## src/rtl/mips_pkg.sv

```systemverilog
// mips_pkg: opcodes, ALUOp encodings and the control bundle shared by the decode stage
package mips_pkg;
  localparam logic [5:0] OP_RTYPE = 6'b000000;
  localparam logic [5:0] OP_LW = 6'b100011;
  localparam logic [5:0] OP_SW = 6'b101011;
  localparam logic [5:0] OP_BEQ = 6'b000100;
  localparam logic [1:0] ALUOP_ADD = 2'b00;
  localparam logic [1:0] ALUOP_SUB = 2'b01;
  localparam logic [1:0] ALUOP_FUNCT = 2'b10;
  typedef struct packed {
    logic alu_src;
    logic reg_dst;
    logic [1:0] alu_op;
    logic branch;
    logic mem_write;
    logic mem_read;
    logic mem_to_reg;
    logic reg_write;
    logic illegal;
  } ctrl_t;
  localparam ctrl_t CTRL_NOP = '0;
  function automatic ctrl_t decode_ctrl(input logic [5:0] op);
    ctrl_t c;
    c = CTRL_NOP;
    case (op)
      OP_RTYPE: begin c.reg_dst = 1'b1; c.alu_op = ALUOP_FUNCT; c.reg_write = 1'b1; end
      OP_LW: begin c.alu_src = 1'b1; c.mem_read = 1'b1; c.mem_to_reg = 1'b1; c.reg_write = 1'b1; c.alu_op = ALUOP_ADD; end
      OP_SW: begin c.alu_src = 1'b1; c.mem_write = 1'b1; c.alu_op = ALUOP_ADD; end
      OP_BEQ: begin c.branch = 1'b1; c.alu_op = ALUOP_SUB; end
      default: c.illegal = 1'b1;
    endcase
    return c;
  endfunction
endpackage

```

## src/rtl/id_stage_pipe_if.sv

```systemverilog
// id_stage_pipe_if: IF/ID input, write-back, stall and ID/EX output bundle of the decode stage
interface id_stage_pipe_if #(parameter int XLEN = 32, parameter int AW = 5);
  logic [31:0] id_inst;
  logic id_valid;
  logic flush;
  logic wb_regWrite;
  logic [AW-1:0] wb_writeReg;
  logic [XLEN-1:0] wb_writeData;
  logic stall;
  logic ex_valid;
  logic [XLEN-1:0] ex_regData1;
  logic [XLEN-1:0] ex_regData2;
  logic [XLEN-1:0] ex_ext_immed;
  logic [5:0] ex_funct;
  logic [AW-1:0] ex_rs;
  logic [AW-1:0] ex_rt;
  logic [AW-1:0] ex_rd;
  logic ex_ALUSrc;
  logic ex_RegDst;
  logic [1:0] ex_ALUOp;
  logic ex_branch;
  logic ex_MemWrite;
  logic ex_MemRead;
  logic ex_MemtoReg;
  logic ex_regWrite;
  logic ex_illegal;
  modport master (
    output id_inst, id_valid, flush, wb_regWrite, wb_writeReg, wb_writeData,
    input stall, ex_valid, ex_regData1, ex_regData2, ex_ext_immed, ex_funct, ex_rs, ex_rt, ex_rd,
    input ex_ALUSrc, ex_RegDst, ex_ALUOp, ex_branch, ex_MemWrite, ex_MemRead, ex_MemtoReg, ex_regWrite, ex_illegal
  );
  modport slave (
    input id_inst, id_valid, flush, wb_regWrite, wb_writeReg, wb_writeData,
    output stall, ex_valid, ex_regData1, ex_regData2, ex_ext_immed, ex_funct, ex_rs, ex_rt, ex_rd,
    output ex_ALUSrc, ex_RegDst, ex_ALUOp, ex_branch, ex_MemWrite, ex_MemRead, ex_MemtoReg, ex_regWrite, ex_illegal
  );
endinterface

```

## src/rtl/regfile_bypass.sv

```systemverilog
// regfile_bypass: 2R/1W register file with optional same-cycle write-to-read bypass
module regfile_bypass #(
  parameter int XLEN = 32,
  parameter int AW = 5,
  parameter bit BYPASS_EN = 1'b1,
  parameter bit R0_ZERO = 1'b1
) (
  input logic clk,
  input logic rst,
  input logic we,
  input logic [AW-1:0] waddr,
  input logic [XLEN-1:0] wdata,
  input logic [AW-1:0] raddr1,
  input logic [AW-1:0] raddr2,
  output logic [XLEN-1:0] rdata1,
  output logic [XLEN-1:0] rdata2
);
  logic [XLEN-1:0] mem_q [2**AW];
  logic [XLEN-1:0] mem_d [2**AW];
  logic wr_en;
  assign wr_en = we & ~(R0_ZERO & (waddr == '0));
  always_comb begin
    mem_d = mem_q;
    if (wr_en) mem_d[waddr] = wdata;
  end
  always_ff @(posedge clk) begin
    if (rst) mem_q <= '{default: '0};
    else mem_q <= mem_d;
  end
  // wr_en already excludes register 0 when it is hardwired, so the bypass never leaks into it
  assign rdata1 = (BYPASS_EN && wr_en && raddr1 == waddr) ? wdata : (R0_ZERO && raddr1 == '0) ? '0 : mem_q[raddr1];
  assign rdata2 = (BYPASS_EN && wr_en && raddr2 == waddr) ? wdata : (R0_ZERO && raddr2 == '0) ? '0 : mem_q[raddr2];
endmodule

```

## src/rtl/id_stage_pipe.sv

```systemverilog
// id_stage_pipe: MIPS decode stage with regfile, load-use stall, flush and ID/EX register
module id_stage_pipe
  import mips_pkg::*;
#(
  parameter int XLEN = 32,
  parameter int AW = 5,
  parameter bit BYPASS_EN = 1'b1,
  parameter bit R0_ZERO = 1'b1
) (
  input logic clk,
  input logic rst,
  id_stage_pipe_if.slave bus
);
  logic [5:0] op;
  logic [AW-1:0] rs, rt, rd;
  logic [XLEN-1:0] rdata1, rdata2, imm;
  logic uses_rt, hz, stall, take;
  logic unused_shamt;
  logic valid_d, valid_q;
  logic [XLEN-1:0] rd1_d, rd1_q, rd2_d, rd2_q, imm_d, imm_q;
  logic [5:0] funct_d, funct_q;
  logic [AW-1:0] rs_d, rs_q, rt_d, rt_q, rd_d, rd_q;
  ctrl_t ctrl_d, ctrl_q;
  assign op = bus.id_inst[31:26];
  assign rs = AW'(bus.id_inst[25:21]);
  assign rt = AW'(bus.id_inst[20:16]);
  assign rd = AW'(bus.id_inst[15:11]);
  assign imm = XLEN'($signed(bus.id_inst[15:0]));
  assign unused_shamt = ^bus.id_inst[10:6];
  regfile_bypass #(.XLEN(XLEN), .AW(AW), .BYPASS_EN(BYPASS_EN), .R0_ZERO(R0_ZERO)) u_rf (
    .clk(clk),
    .rst(rst),
    .we(bus.wb_regWrite),
    .waddr(bus.wb_writeReg),
    .wdata(bus.wb_writeData),
    .raddr1(rs),
    .raddr2(rt),
    .rdata1(rdata1),
    .rdata2(rdata2)
  );
  // the bubble clears ctrl_q.mem_read, so a load can stall its consumer only once
  assign uses_rt = (op == OP_RTYPE) | (op == OP_SW) | (op == OP_BEQ);
  assign hz = valid_q & ctrl_q.mem_read & (|rt_q) & bus.id_valid & ((rt_q == rs) | (uses_rt & (rt_q == rt)));
  assign stall = hz & ~bus.flush & ~rst;
  always_comb begin
    take = bus.id_valid & ~bus.flush & ~stall;
    valid_d = take;
    ctrl_d = take ? decode_ctrl(op) : CTRL_NOP;
    rd1_d = take ? rdata1 : '0;
    rd2_d = take ? rdata2 : '0;
    imm_d = take ? imm : '0;
    funct_d = take ? bus.id_inst[5:0] : '0;
    rs_d = take ? rs : '0;
    rt_d = take ? rt : '0;
    rd_d = take ? rd : '0;
  end
  always_ff @(posedge clk) begin
    if (rst) begin
      valid_q <= 1'b0;
      ctrl_q <= CTRL_NOP;
      rd1_q <= '0;
      rd2_q <= '0;
      imm_q <= '0;
      funct_q <= '0;
      rs_q <= '0;
      rt_q <= '0;
      rd_q <= '0;
    end else begin
      valid_q <= valid_d;
      ctrl_q <= ctrl_d;
      rd1_q <= rd1_d;
      rd2_q <= rd2_d;
      imm_q <= imm_d;
      funct_q <= funct_d;
      rs_q <= rs_d;
      rt_q <= rt_d;
      rd_q <= rd_d;
    end
  end
  assign bus.stall = stall;
  assign bus.ex_valid = valid_q;
  assign bus.ex_regData1 = rd1_q;
  assign bus.ex_regData2 = rd2_q;
  assign bus.ex_ext_immed = imm_q;
  assign bus.ex_funct = funct_q;
  assign bus.ex_rs = rs_q;
  assign bus.ex_rt = rt_q;
  assign bus.ex_rd = rd_q;
  assign bus.ex_ALUSrc = ctrl_q.alu_src;
  assign bus.ex_RegDst = ctrl_q.reg_dst;
  assign bus.ex_ALUOp = ctrl_q.alu_op;
  assign bus.ex_branch = ctrl_q.branch;
  assign bus.ex_MemWrite = ctrl_q.mem_write;
  assign bus.ex_MemRead = ctrl_q.mem_read;
  assign bus.ex_MemtoReg = ctrl_q.mem_to_reg;
  assign bus.ex_regWrite = ctrl_q.reg_write;
  assign bus.ex_illegal = ctrl_q.illegal;
endmodule

```

## src/flat_wrapper.sv

```systemverilog
// flat-port wrapper written by rule: the top's interface ports become plain ports
module id_stage_pipe_flat import mips_pkg::*;
#(
  parameter int XLEN = 32,
  parameter int AW = 5,
  parameter bit BYPASS_EN = 1'b1,
  parameter bit R0_ZERO = 1'b1
)
  (clk, rst, bus_id_inst, bus_id_valid, bus_flush, bus_wb_regWrite, bus_wb_writeReg, bus_wb_writeData, bus_stall, bus_ex_valid, bus_ex_regData1, bus_ex_regData2, bus_ex_ext_immed, bus_ex_funct, bus_ex_rs, bus_ex_rt, bus_ex_rd, bus_ex_ALUSrc, bus_ex_RegDst, bus_ex_ALUOp, bus_ex_branch, bus_ex_MemWrite, bus_ex_MemRead, bus_ex_MemtoReg, bus_ex_regWrite, bus_ex_illegal);
  id_stage_pipe_if #(.XLEN(XLEN), .AW(AW)) bus_i ();
  input logic clk;
  input logic rst;
  input wire logic [$bits(bus_i.id_inst)-1:0] bus_id_inst;
  input wire logic [$bits(bus_i.id_valid)-1:0] bus_id_valid;
  input wire logic [$bits(bus_i.flush)-1:0] bus_flush;
  input wire logic [$bits(bus_i.wb_regWrite)-1:0] bus_wb_regWrite;
  input wire logic [$bits(bus_i.wb_writeReg)-1:0] bus_wb_writeReg;
  input wire logic [$bits(bus_i.wb_writeData)-1:0] bus_wb_writeData;
  output wire logic [$bits(bus_i.stall)-1:0] bus_stall;
  output wire logic [$bits(bus_i.ex_valid)-1:0] bus_ex_valid;
  output wire logic [$bits(bus_i.ex_regData1)-1:0] bus_ex_regData1;
  output wire logic [$bits(bus_i.ex_regData2)-1:0] bus_ex_regData2;
  output wire logic [$bits(bus_i.ex_ext_immed)-1:0] bus_ex_ext_immed;
  output wire logic [$bits(bus_i.ex_funct)-1:0] bus_ex_funct;
  output wire logic [$bits(bus_i.ex_rs)-1:0] bus_ex_rs;
  output wire logic [$bits(bus_i.ex_rt)-1:0] bus_ex_rt;
  output wire logic [$bits(bus_i.ex_rd)-1:0] bus_ex_rd;
  output wire logic [$bits(bus_i.ex_ALUSrc)-1:0] bus_ex_ALUSrc;
  output wire logic [$bits(bus_i.ex_RegDst)-1:0] bus_ex_RegDst;
  output wire logic [$bits(bus_i.ex_ALUOp)-1:0] bus_ex_ALUOp;
  output wire logic [$bits(bus_i.ex_branch)-1:0] bus_ex_branch;
  output wire logic [$bits(bus_i.ex_MemWrite)-1:0] bus_ex_MemWrite;
  output wire logic [$bits(bus_i.ex_MemRead)-1:0] bus_ex_MemRead;
  output wire logic [$bits(bus_i.ex_MemtoReg)-1:0] bus_ex_MemtoReg;
  output wire logic [$bits(bus_i.ex_regWrite)-1:0] bus_ex_regWrite;
  output wire logic [$bits(bus_i.ex_illegal)-1:0] bus_ex_illegal;
  assign bus_i.id_inst = bus_id_inst;
  assign bus_i.id_valid = bus_id_valid;
  assign bus_i.flush = bus_flush;
  assign bus_i.wb_regWrite = bus_wb_regWrite;
  assign bus_i.wb_writeReg = bus_wb_writeReg;
  assign bus_i.wb_writeData = bus_wb_writeData;
  assign bus_stall = bus_i.stall;
  assign bus_ex_valid = bus_i.ex_valid;
  assign bus_ex_regData1 = bus_i.ex_regData1;
  assign bus_ex_regData2 = bus_i.ex_regData2;
  assign bus_ex_ext_immed = bus_i.ex_ext_immed;
  assign bus_ex_funct = bus_i.ex_funct;
  assign bus_ex_rs = bus_i.ex_rs;
  assign bus_ex_rt = bus_i.ex_rt;
  assign bus_ex_rd = bus_i.ex_rd;
  assign bus_ex_ALUSrc = bus_i.ex_ALUSrc;
  assign bus_ex_RegDst = bus_i.ex_RegDst;
  assign bus_ex_ALUOp = bus_i.ex_ALUOp;
  assign bus_ex_branch = bus_i.ex_branch;
  assign bus_ex_MemWrite = bus_i.ex_MemWrite;
  assign bus_ex_MemRead = bus_i.ex_MemRead;
  assign bus_ex_MemtoReg = bus_i.ex_MemtoReg;
  assign bus_ex_regWrite = bus_i.ex_regWrite;
  assign bus_ex_illegal = bus_i.ex_illegal;
  id_stage_pipe #(.XLEN(XLEN), .AW(AW), .BYPASS_EN(BYPASS_EN), .R0_ZERO(R0_ZERO)) u_core (.clk(clk), .rst(rst), .bus(bus_i));
endmodule
```

## config.mk

```make
export PLATFORM = asap7
export DESIGN_NAME = id_stage_pipe_flat
export DESIGN_NICKNAME = d
export VERILOG_FILES = /design/src/rtl/mips_pkg.sv /design/src/rtl/id_stage_pipe_if.sv /design/src/rtl/regfile_bypass.sv /design/src/rtl/id_stage_pipe.sv /design/src/flat_wrapper.sv
export SDC_FILE = /design/constraint.sdc
export NUM_CORES = 2
export LEC_CHECK = 0
export ABC_AREA = 1
export BUFFER_PORTS_ARGS = -buffer_cell BUFx2_ASAP7_75t_R
export CORE_ASPECT_RATIO = 0.6
export CORE_MARGIN = 0.5
export CORE_UTILIZATION = 30
export CORNER = BC
export DETAILED_ROUTE_END_ITERATION = 12
export GPL_ROUTABILITY_DRIVEN = 0
export PLACE_DENSITY = 0.45
export SYNTH_ARGS = -nofsm -noshare
export SYNTH_HDL_FRONTEND = slang
export SYNTH_SLANG_ARGS = --single-unit
```

## constraint.sdc

```tcl
# times in ps, capacitances in fF
create_clock -name clk -period 225 [get_ports clk]
set_input_delay 33.75 -clock clk [delete_from_list [all_inputs] [get_ports clk]]
set_output_delay 33.75 -clock clk [all_outputs]
set_load 3 [all_outputs]
```

## asap7_excerpts/config.mk

```make
# Some lines of asap7/config.mk
# A value set with ?= is a default, which the design's own settings replace.
export DONT_USE_CELLS          = *x1p*_ASAP7* *xp*_ASAP7*
export DONT_USE_CELLS          += SDF* ICG*
export IO_PLACER_H             ?= M4
export IO_PLACER_V             ?= M5
export PLACE_DENSITY ?= 0.60
export MIN_ROUTING_LAYER       ?= M2
export MIN_CLK_ROUTING_LAYER   ?= M4
export MAX_ROUTING_LAYER       ?= M7
```

## asap7_excerpts/tech.lef

```lef
# Some lines of asap7/lef/asap7_tech_1x_201209.lef
LAYER M1
  TYPE ROUTING ;
  DIRECTION VERTICAL ;
  PITCH 0.036 ;
  WIDTH 0.018 ;
END M1
LAYER M2
  TYPE ROUTING ;
  DIRECTION HORIZONTAL ;
  WIDTH 0.018 ;
  PITCH 0.045 0.036 ;
END M2
LAYER M3
  TYPE ROUTING ;
  DIRECTION VERTICAL ;
  PITCH 0.036 ;
  WIDTH 0.018 ;
END M3
LAYER M4
  TYPE ROUTING ;
  DIRECTION HORIZONTAL ;
  PITCH 0.048 ;
  WIDTH 0.024 ;
END M4
LAYER M5
  TYPE ROUTING ;
  DIRECTION VERTICAL ;
  PITCH 0.048 ;
  WIDTH 0.024 ;
END M5
LAYER M6
  TYPE ROUTING ;
  DIRECTION HORIZONTAL ;
  PITCH 0.064 ;
  WIDTH 0.032 ;
END M6
LAYER M7
  TYPE ROUTING ;
  DIRECTION VERTICAL ;
  PITCH 0.064 ;
  WIDTH 0.032 ;
  TYPE ROUTING ;
  DIRECTION VERTICAL ;
END M7
# Some lines of asap7/lef/asap7sc7p5t_28_R_1x_220121a.lef
SITE asap7sc7p5t
  CLASS CORE ;
  SIZE 0.054 BY 0.270 ;
END asap7sc7p5t
```

## asap7_excerpts/setRC.tcl

```tcl
# Some lines of asap7/setRC.tcl
# Resistance in kohm and capacitance in fF, per um of wire. Final timing uses extracted values instead.
set_layer_rc -layer M2 -resistance 4.62311E-02 -capacitance 1.84542E-01
set_layer_rc -layer M3 -resistance 3.63251E-02 -capacitance 1.53955E-01
set_layer_rc -layer M4 -resistance 2.03083E-02 -capacitance 1.89434E-01
set_layer_rc -layer M5 -resistance 1.93005E-02 -capacitance 1.71593E-01
set_layer_rc -layer M6 -resistance 1.18619E-02 -capacitance 1.76146E-01
set_layer_rc -layer M7 -resistance 1.25311E-02 -capacitance 1.47030E-01
set_wire_rc -signal -resistance 3.23151E-02 -capacitance 1.73323E-01
set_wire_rc -clock -resistance 5.13971E-02 -capacitance 1.44549E-01
```

## asap7_excerpts/cells.lib

```liberty
/* An excerpt, not the whole library; the values are those that the flow read. Cells: for some kinds
   of gate, the type with the most total area after synthesis. Some cells of the worst setup path
   after synthesis are included. Delay tables are given for some arcs of that path. Units and
   nominal conditions, the same in each file, are given once. Other cells, attributes and tables are
   omitted. */
/* asap7/lib/NLDM/asap7sc7p5t_AO_RVT_FF_nldm_211120.lib.gz */
library (asap7sc7p5t_AO_RVT_FF_nldm_211120) {
  delay_model : table_lookup;
  capacitive_load_unit (1,ff);
  leakage_power_unit : "1pW";
  time_unit : "1ps";
  voltage_unit : "1V";
  nom_temperature : 0;
  nom_voltage : 0.77;
  operating_conditions (PVT_0P77V_0C) {
    process : 1;
    temperature : 0;
    voltage : 0.77;
  }
  lu_table_template (delay_template_7x7_x1) {
    variable_1 : input_net_transition;
    variable_2 : total_output_net_capacitance;
  }
  cell (AO21x2_ASAP7_75t_R) {
    area : 0.10206;
    pin (Y) {
      direction : output;
      function : "(A1 * A2) + (B)";
      timing () {
        related_pin : "A1";
        timing_sense : positive_unate;
        timing_type : combinational;
        cell_rise (delay_template_7x7_x1) {
          index_1 ("5, 10, 20, 40, 80, 160, 320");
          index_2 ("1.44, 2.88, 5.76, 11.52, 23.04, 46.08, 92.16");
          values ( \
            "14.9808, 17.5119, 21.8727, 29.8052, 45.1479, 75.5771, 136.328", \
            "15.9073, 18.4379, 22.793, 30.7305, 46.0625, 76.4934, 137.245", \
            "17.6515, 20.1772, 24.5338, 32.458, 47.7854, 78.2067, 138.956", \
            "20.2086, 22.7785, 27.224, 35.2069, 50.5635, 81.0059, 141.766", \
            "23.8018, 26.4612, 30.9551, 39.0267, 54.4841, 84.9981, 145.758", \
            "28.2455, 31.0709, 35.7099, 43.8308, 59.278, 89.8334, 150.659", \
            "32.6855, 35.8498, 40.8826, 49.2906, 64.9376, 95.4931, 156.287" \
          );
        }
      }
    }
    pin (A1) {
      direction : input;
      capacitance : 0.619635;
      rise_capacitance : 0.619635;
      fall_capacitance : 0.612907;
    }
    pin (A2) {
      direction : input;
      capacitance : 0.635558;
      rise_capacitance : 0.635482;
      fall_capacitance : 0.635558;
    }
    pin (B) {
      direction : input;
      capacitance : 0.635811;
      rise_capacitance : 0.628616;
      fall_capacitance : 0.635811;
    }
  }
  cell (AOI21x1_ASAP7_75t_R) {
    area : 0.11664;
    leakage_power () {
      value : 80.7926;
    }
    pin (Y) {
      direction : output;
      function : "(!A1 * !B) + (!A2 * !B)";
    }
    pin (A1) {
      direction : input;
      capacitance : 1.23979;
      rise_capacitance : 1.22328;
      fall_capacitance : 1.23979;
    }
    pin (A2) {
      direction : input;
      capacitance : 1.08977;
      rise_capacitance : 1.08884;
      fall_capacitance : 1.08977;
    }
    pin (B) {
      direction : input;
      capacitance : 1.24162;
      rise_capacitance : 1.24162;
      fall_capacitance : 1.23913;
    }
  }
}
/* asap7/lib/NLDM/asap7sc7p5t_INVBUF_RVT_FF_nldm_220122.lib.gz */
library (asap7sc7p5t_INVBUF_RVT_FF_nldm_211120) {
  lu_table_template (delay_template_7x7_x1) {
    variable_1 : input_net_transition;
    variable_2 : total_output_net_capacitance;
  }
  cell (BUFx3_ASAP7_75t_R) {
    area : 0.08748;
    pin (Y) {
      direction : output;
      function : "A";
      timing () {
        related_pin : "A";
        timing_sense : positive_unate;
        timing_type : combinational;
        cell_fall (delay_template_7x7_x1) {
          index_1 ("5, 10, 20, 40, 80, 160, 320");
          index_2 ("1.44, 2.88, 5.76, 11.52, 23.04, 46.08, 92.16");
          values ( \
            "12.1753, 13.7857, 16.5021, 21.2998, 30.376, 48.2728, 83.9723", \
            "13.7892, 15.4008, 18.1104, 22.91, 31.9999, 49.9048, 85.5989", \
            "16.8735, 18.4813, 21.196, 26.0084, 35.091, 52.977, 88.6855", \
            "21.4569, 23.1935, 26.0286, 30.9357, 40.0614, 57.9568, 93.6266", \
            "27.9178, 29.7985, 32.795, 37.8172, 47.0131, 64.9496, 100.498", \
            "36.7644, 38.8452, 42.1467, 47.4446, 56.6964, 74.5096, 110.114", \
            "49.6091, 51.953, 55.6697, 61.3955, 71.0156, 88.8578, 124.479" \
          );
        }
      }
    }
    pin (A) {
      direction : input;
      capacitance : 0.693513;
      rise_capacitance : 0.693366;
      fall_capacitance : 0.693513;
    }
  }
}
/* asap7/lib/NLDM/asap7sc7p5t_SIMPLE_RVT_FF_nldm_211120.lib.gz */
library (asap7sc7p5t_SIMPLE_RVT_FF_nldm_250407) {
  lu_table_template (delay_template_7x7) {
    variable_1 : input_net_transition;
    variable_2 : total_output_net_capacitance;
  }
  cell (NAND2x1_ASAP7_75t_R) {
    area : 0.08748;
    cell_leakage_power : 73.0228;
    leakage_power () {
      value : 73.0228;
    }
    pin (Y) {
      direction : output;
      function : "(!A) + (!B)";
      timing () {
        related_pin : "A";
        timing_sense : negative_unate;
        timing_type : combinational;
        cell_fall (delay_template_7x7) {
          index_1 ("5, 10, 20, 40, 80, 160, 320");
          index_2 ("0.72, 1.44, 2.88, 5.76, 11.52, 23.04, 46.08");
          values ( \
            "5.66927, 7.16922, 10.1039, 15.9125, 27.5107, 50.6501, 96.9405", \
            "6.52672, 8.19198, 11.166, 17.006, 28.6087, 51.7564, 98.1068", \
            "7.63134, 9.55224, 12.9468, 19.0134, 30.6546, 53.8143, 100.117", \
            "8.94421, 11.3913, 15.4823, 22.4075, 34.6387, 57.8623, 104.193", \
            "9.953, 13.2663, 18.6856, 27.2252, 41.2865, 65.868, 112.31", \
            "9.6086, 14.2916, 21.6946, 33.1222, 50.7565, 79.1378, 128.274", \
            "6.20106, 12.6839, 22.9249, 38.5928, 61.92, 97.5273, 154.559" \
          );
        }
      }
    }
    pin (A) {
      direction : input;
      capacitance : 1.07898;
      rise_capacitance : 1.07898;
      fall_capacitance : 1.04531;
    }
    pin (B) {
      direction : input;
      capacitance : 1.08055;
      rise_capacitance : 1.07894;
      fall_capacitance : 1.08055;
    }
  }
}
/* asap7/lib/NLDM/asap7sc7p5t_SEQ_RVT_FF_nldm_220123.lib */
library (asap7sc7p5t_SEQ_RVT_FF_nldm_220123) {
  cell (DFFHQNx1_ASAP7_75t_R) {
    area : 0.2916;
    leakage_power () {
      value : 150.698;
    }
    pin (QN) {
      direction : output;
      function : "IQN";
    }
    pin (CLK) {
      direction : input;
      capacitance : 0.52201;
      rise_capacitance : 0.517449;
      fall_capacitance : 0.52201;
    }
    pin (D) {
      direction : input;
      capacitance : 0.62135;
      rise_capacitance : 0.62135;
      fall_capacitance : 0.619256;
    }
    ff (IQN,IQNN) {
      clocked_on : "CLK";
      next_state : "!D";
    }
  }
}
```

# Use of the excerpt's cells after synthesis

Cells by type:

| cell             | number | total area (um2) |
|---|---|---|
| DFFHQNx1         | 1,092  | 318.427 |
| AOI21x1          | 1,270  | 148.133 |
| NAND2x1          | 1,464  | 128.071 |
| BUFx3            | 74     | 6.474 |
| AO21x2           | 1      | 0.102 |
| other types (32) | 4,176  | 398.471 |
| all cells        | 8,077  | 999.678 |

# Worst setup path after synthesis, arc by arc

OpenSTA, ideal clock, no wires.

Path kind: input to register
Arrival at the input port: 33.8 ps

Arcs:

| cell    | timing arc | edge in and out | input transition (ps) | fanout | load capacitance (fF) | cell delay (ps) |
|---|---|---|---|---|---|---|
| BUFx3   | A -> Y     | fall -> fall    | 0.0                   | 7      | 5.94                  | 15.0 |
| INVx2   | A -> Y     | fall -> rise    | 13.0                  | 4      | 2.53                  | 8.8 |
| AND3x1  | B -> Y     | rise -> rise    | 10.8                  | 1      | 0.69                  | 17.8 |
| BUFx3   | A -> Y     | rise -> rise    | 9.0                   | 4      | 3.86                  | 15.5 |
| AO21x2  | A1 -> Y    | rise -> rise    | 11.0                  | 4      | 4.58                  | 21.2 |
| OAI21x1 | A1 -> Y    | rise -> fall    | 17.6                  | 5      | 6.23                  | 19.4 |
| BUFx4f  | A -> Y     | fall -> fall    | 33.1                  | 10     | 12.39                 | 27.2 |
| AOI21x1 | B -> Y     | fall -> rise    | 19.3                  | 1      | 1.08                  | 12.5 |
| NAND2x1 | A -> Y     | rise -> fall    | 14.9                  | 1      | 1.09                  | 8.0 |
| AOI21x1 | A2 -> Y    | fall -> rise    | 11.6                  | 1      | 0.62                  | 8.8 |

Data arrival time: 187.8 ps
Required time: 209.6 ps
Setup slack: 21.8 ps

==> reports/summary.txt <==
status = finished, violations left
failing checks = setup timing
FP Rows = 165
Distinct cells, synth = 37
Worst EP required = 191 ps
Sw Share = 28.13%
Overflow after GRT = 0
Sw Pwr = 5.074 mW
nets@finish = 8617
final setup margin = -43.52 ps
Initial DRT Pass Iterations = 5
Die Area = 3452 um2
Max Root-Sink Buffers = 3
syn avg cell area = 0.1238 um2
Die Wd = 75.52 um
pre-CTS setup slack = -36.35 ps
effective utilization at floorplan = 30.13%
die height = 45.71 um
TritonCTS clock tree = done
Synth Register Bits = 1092
Syn Inst Count = 8077
skew final = 14.76 ps
H-tree Lvls = 2
GRT Total Usage = 12.53%
P&R area growth vs syn = 11.94%
Worst Path Max Fanout = 3
Post-DP HPWL = 26770 um
sequential cell area fraction in the yosys report = 31.85%
vias in the first global route = 67300
Async S/R FF share, synth = 0%
area post-placement = 1064 um2
Final period util = 119.3%
Final Core Density = 33.73%
Setup crit start kind = flip-flop
Num CTS Buffers = 56
commonest non-fill, non-tap cell in the layout = NAND2x1
Hold Crit Class = input pin to flip-flop
CTS root buffer = BUFx16f
Sequential Power Share = 42.0%
initial DRC count = 1368
Slew Viols, Final = 0
worst-margin pin slew = 216.7 ps
Buffers on Ports = 202
Max-Cap Viols = 0
drt drc = 0
Syn Nets = 8151
Lkg Pwr = 720.9 nW
Worst setup EP type = output pin
worst path arrival time = 235 ps
commonest cells after routing, fill and taps aside = 1446 x NAND2x1, 1270 x AOI21x1, 1089 x DFFHQNx1
Clock Latency Late Sink = 92 ps
Max Freq = 3724 MHz
YS warnings = 1
largest net degree at the start of global routing = 84
post-route minimum period = 268.5 ps
I/O Pins = 203
unrepaired setup endpoints after global routing = true
WL final = 37400 um
Final Setup Violations = 82
CORE AREA = 3317 um2
kind of critical path = flip-flop to output pin
Setup TNS = -920.2 ps
relative slew slack = 32.30%
top_reg_cell synth = DFFHQNx1
global-route wire length before repair = 50600 um
fraction of layout cells with a size suffix above 1 = 29.65%
Peak VDD IR = 0.01221 V
post-route ant nets = 0
Hold Vio Cnt, Final = 0
Cell Area, Synth = 999.7 um2
vias per cell = 9.057
Comb power frac = 17.5%
CTS sink cnt = 1092
pwr dens = 16120 nW/um2
# diodes = 0
Vias = 82280
WL/cell = 4.116 um
Worst-path clk slew = 23 ps
internal power = 12.96 mW
design area = 1119 um2
Tot Pwr = 18.04 mW
Clock power frac = 40.5%
[cell families after synthesis]
group                  count (synthesis)  synth area share (%)
AO/OA/AOI/OAI                       3383                 39.59
AND/OR/NAND/NOR                     1998                 18.35
buffers and inverters               1584                 9.881
flip-flops                          1092                 31.85
XOR/XNOR                              20                0.3223
[metal layers]
layer	global-route usage [%]	vias to the layer above	wire [um]
M3	21.77	5606	15660
M7	0	-	0
M5	1.114	17	492
M4	4.379	339	4194
M2	34.19	48090	16960
M6	0.09182	0	86
M1	-	28230	-
[cell usage after synthesis (4+ instances only)]
| cell type | number | area share (%) |
|---|---|---|
| OAI21x1 | 902 | 11 |
| OA211x2 | 992 | 12 |
| BUFx3 | 74 | 0.65 |
| AO21x1 | 57 | 0.50 |
| NAND3x1 | 56 | 0.90 |
| XOR2x2 | 8 | 0.13 |
| AOI21x1 | 1270 | 15 |
| INVx1 | 714 | 3.1 |
| OA21x2 | 54 | 0.55 |
| BUFx4 | 13 | 0.13 |
| AOI211x1 | 19 | 0.33 |
| BUFx2 | 740 | 5.4 |
| NAND2x1 | 1464 | 13 |
| NOR2x1 | 351 | 3.1 |
| AOI22x1 | 88 | 1.3 |
| NOR3x1 | 48 | 0.77 |
| DFFHQNx1 | 1092 | 32 |
| BUFx12f | 5 | 0.13 |
| AND2x2 | 29 | 0.25 |
| BUFx4f | 7 | 0.082 |
| INVx2 | 4 | 0.023 |
| AND3x1 | 13 | 0.11 |
| BUFx5 | 13 | 0.15 |
| XNOR2x2 | 11 | 0.18 |
| NAND2x2 | 16 | 0.23 |
| BUFx6f | 12 | 0.18 |
| OR2x2 | 15 | 0.13 |
[critical path: stages (launching register included)]
cell,delay [ps]
DFFHQNx1,46
XNOR2x2,28
OR3x1,22
OAI21x1,12
AND3x1,19
BUFx3,16
[final timing paths]
check | cells after the start | startpoint | to | slack (ps)
setup / recovery | 5 | u_core.bus.ex_rt[1] | bus_stall | -44
hold / removal | 4 | bus_wb_writeData[18] | u_core.bus.ex_regData2[18] | 7
setup reg to reg | 11 | u_core.bus.ex_rt[0] | u_core.bus.ex_regData1[20] | -24
hold reg to reg | 2 | u_core.u_rf.mem_q[530] | u_core.u_rf.mem_q[530] | 57
[stage by stage]
stage	hold WS, ps	std cells
2_1_floorplan	35.90	8077
3_3_place_gp	47.45	8757
3_5_place_dp	47.57	8757
4_1_cts	0.03275	9078
5_1_grt	6.303	9085
6_report	6.723	9085
[power by group through the flow]
| stage | registers, mW | clock network (mW) | logic (mW) |
|---|---|---|---|
| 2_1_floorplan | 7.82 | 0 | 2.20 |
| 4_1_cts | 7.59 | 7.34 | 3.12 |
| 3_5_place_dp | 7.84 | 0 | 3.02 |
| 5_1_grt | 7.57 | 7.55 | 3.26 |
| 3_3_place_gp | 7.84 | 0 | 3.01 |
| 6_report | 7.58 | 7.31 | 3.15 |
[flip-flops by register name, indices dropped and copies added (netlist names), 2 cells and up]
| name | flops |
|---|---|
| u_core.bus.ex_rt | 5 |
| u_core.bus.ex_ALUOp | 2 |
| u_core.bus.ex_funct | 5 |
| u_core.bus.ex_regData2 | 32 |
| u_core.bus.ex_rd | 5 |
| u_core.u_rf.mem_q | 992 |
| u_core.bus.ex_ext_immed | 6 |
| u_core.bus.ex_rs | 5 |
| u_core.bus.ex_regData1 | 32 |
[what timing repair did]
action	in CTS	in global routing
cloned	3	4
hold buffers	203	0
setup buffers	13	6
pin swaps	4	12
hold endpoints to repair	725	0
gates resized for setup	54	35
endpoints found under the setup margin	59	77
[layout make-up]
class	count	area, um2
Clock buffer	89	32.31
Clock inverter	14	1.866
Fill cell	15160	2198
Inverter	720	32.29
Multi-Input combinational cell	5401	584.8
Sequential cell	1092	318.5
Tap cell	497	14.49
Timing Repair Buffer	1270	134.6
Timing Repair inverter	2	0.1458
No activity file was read; power rests on OpenSTA's default activity.
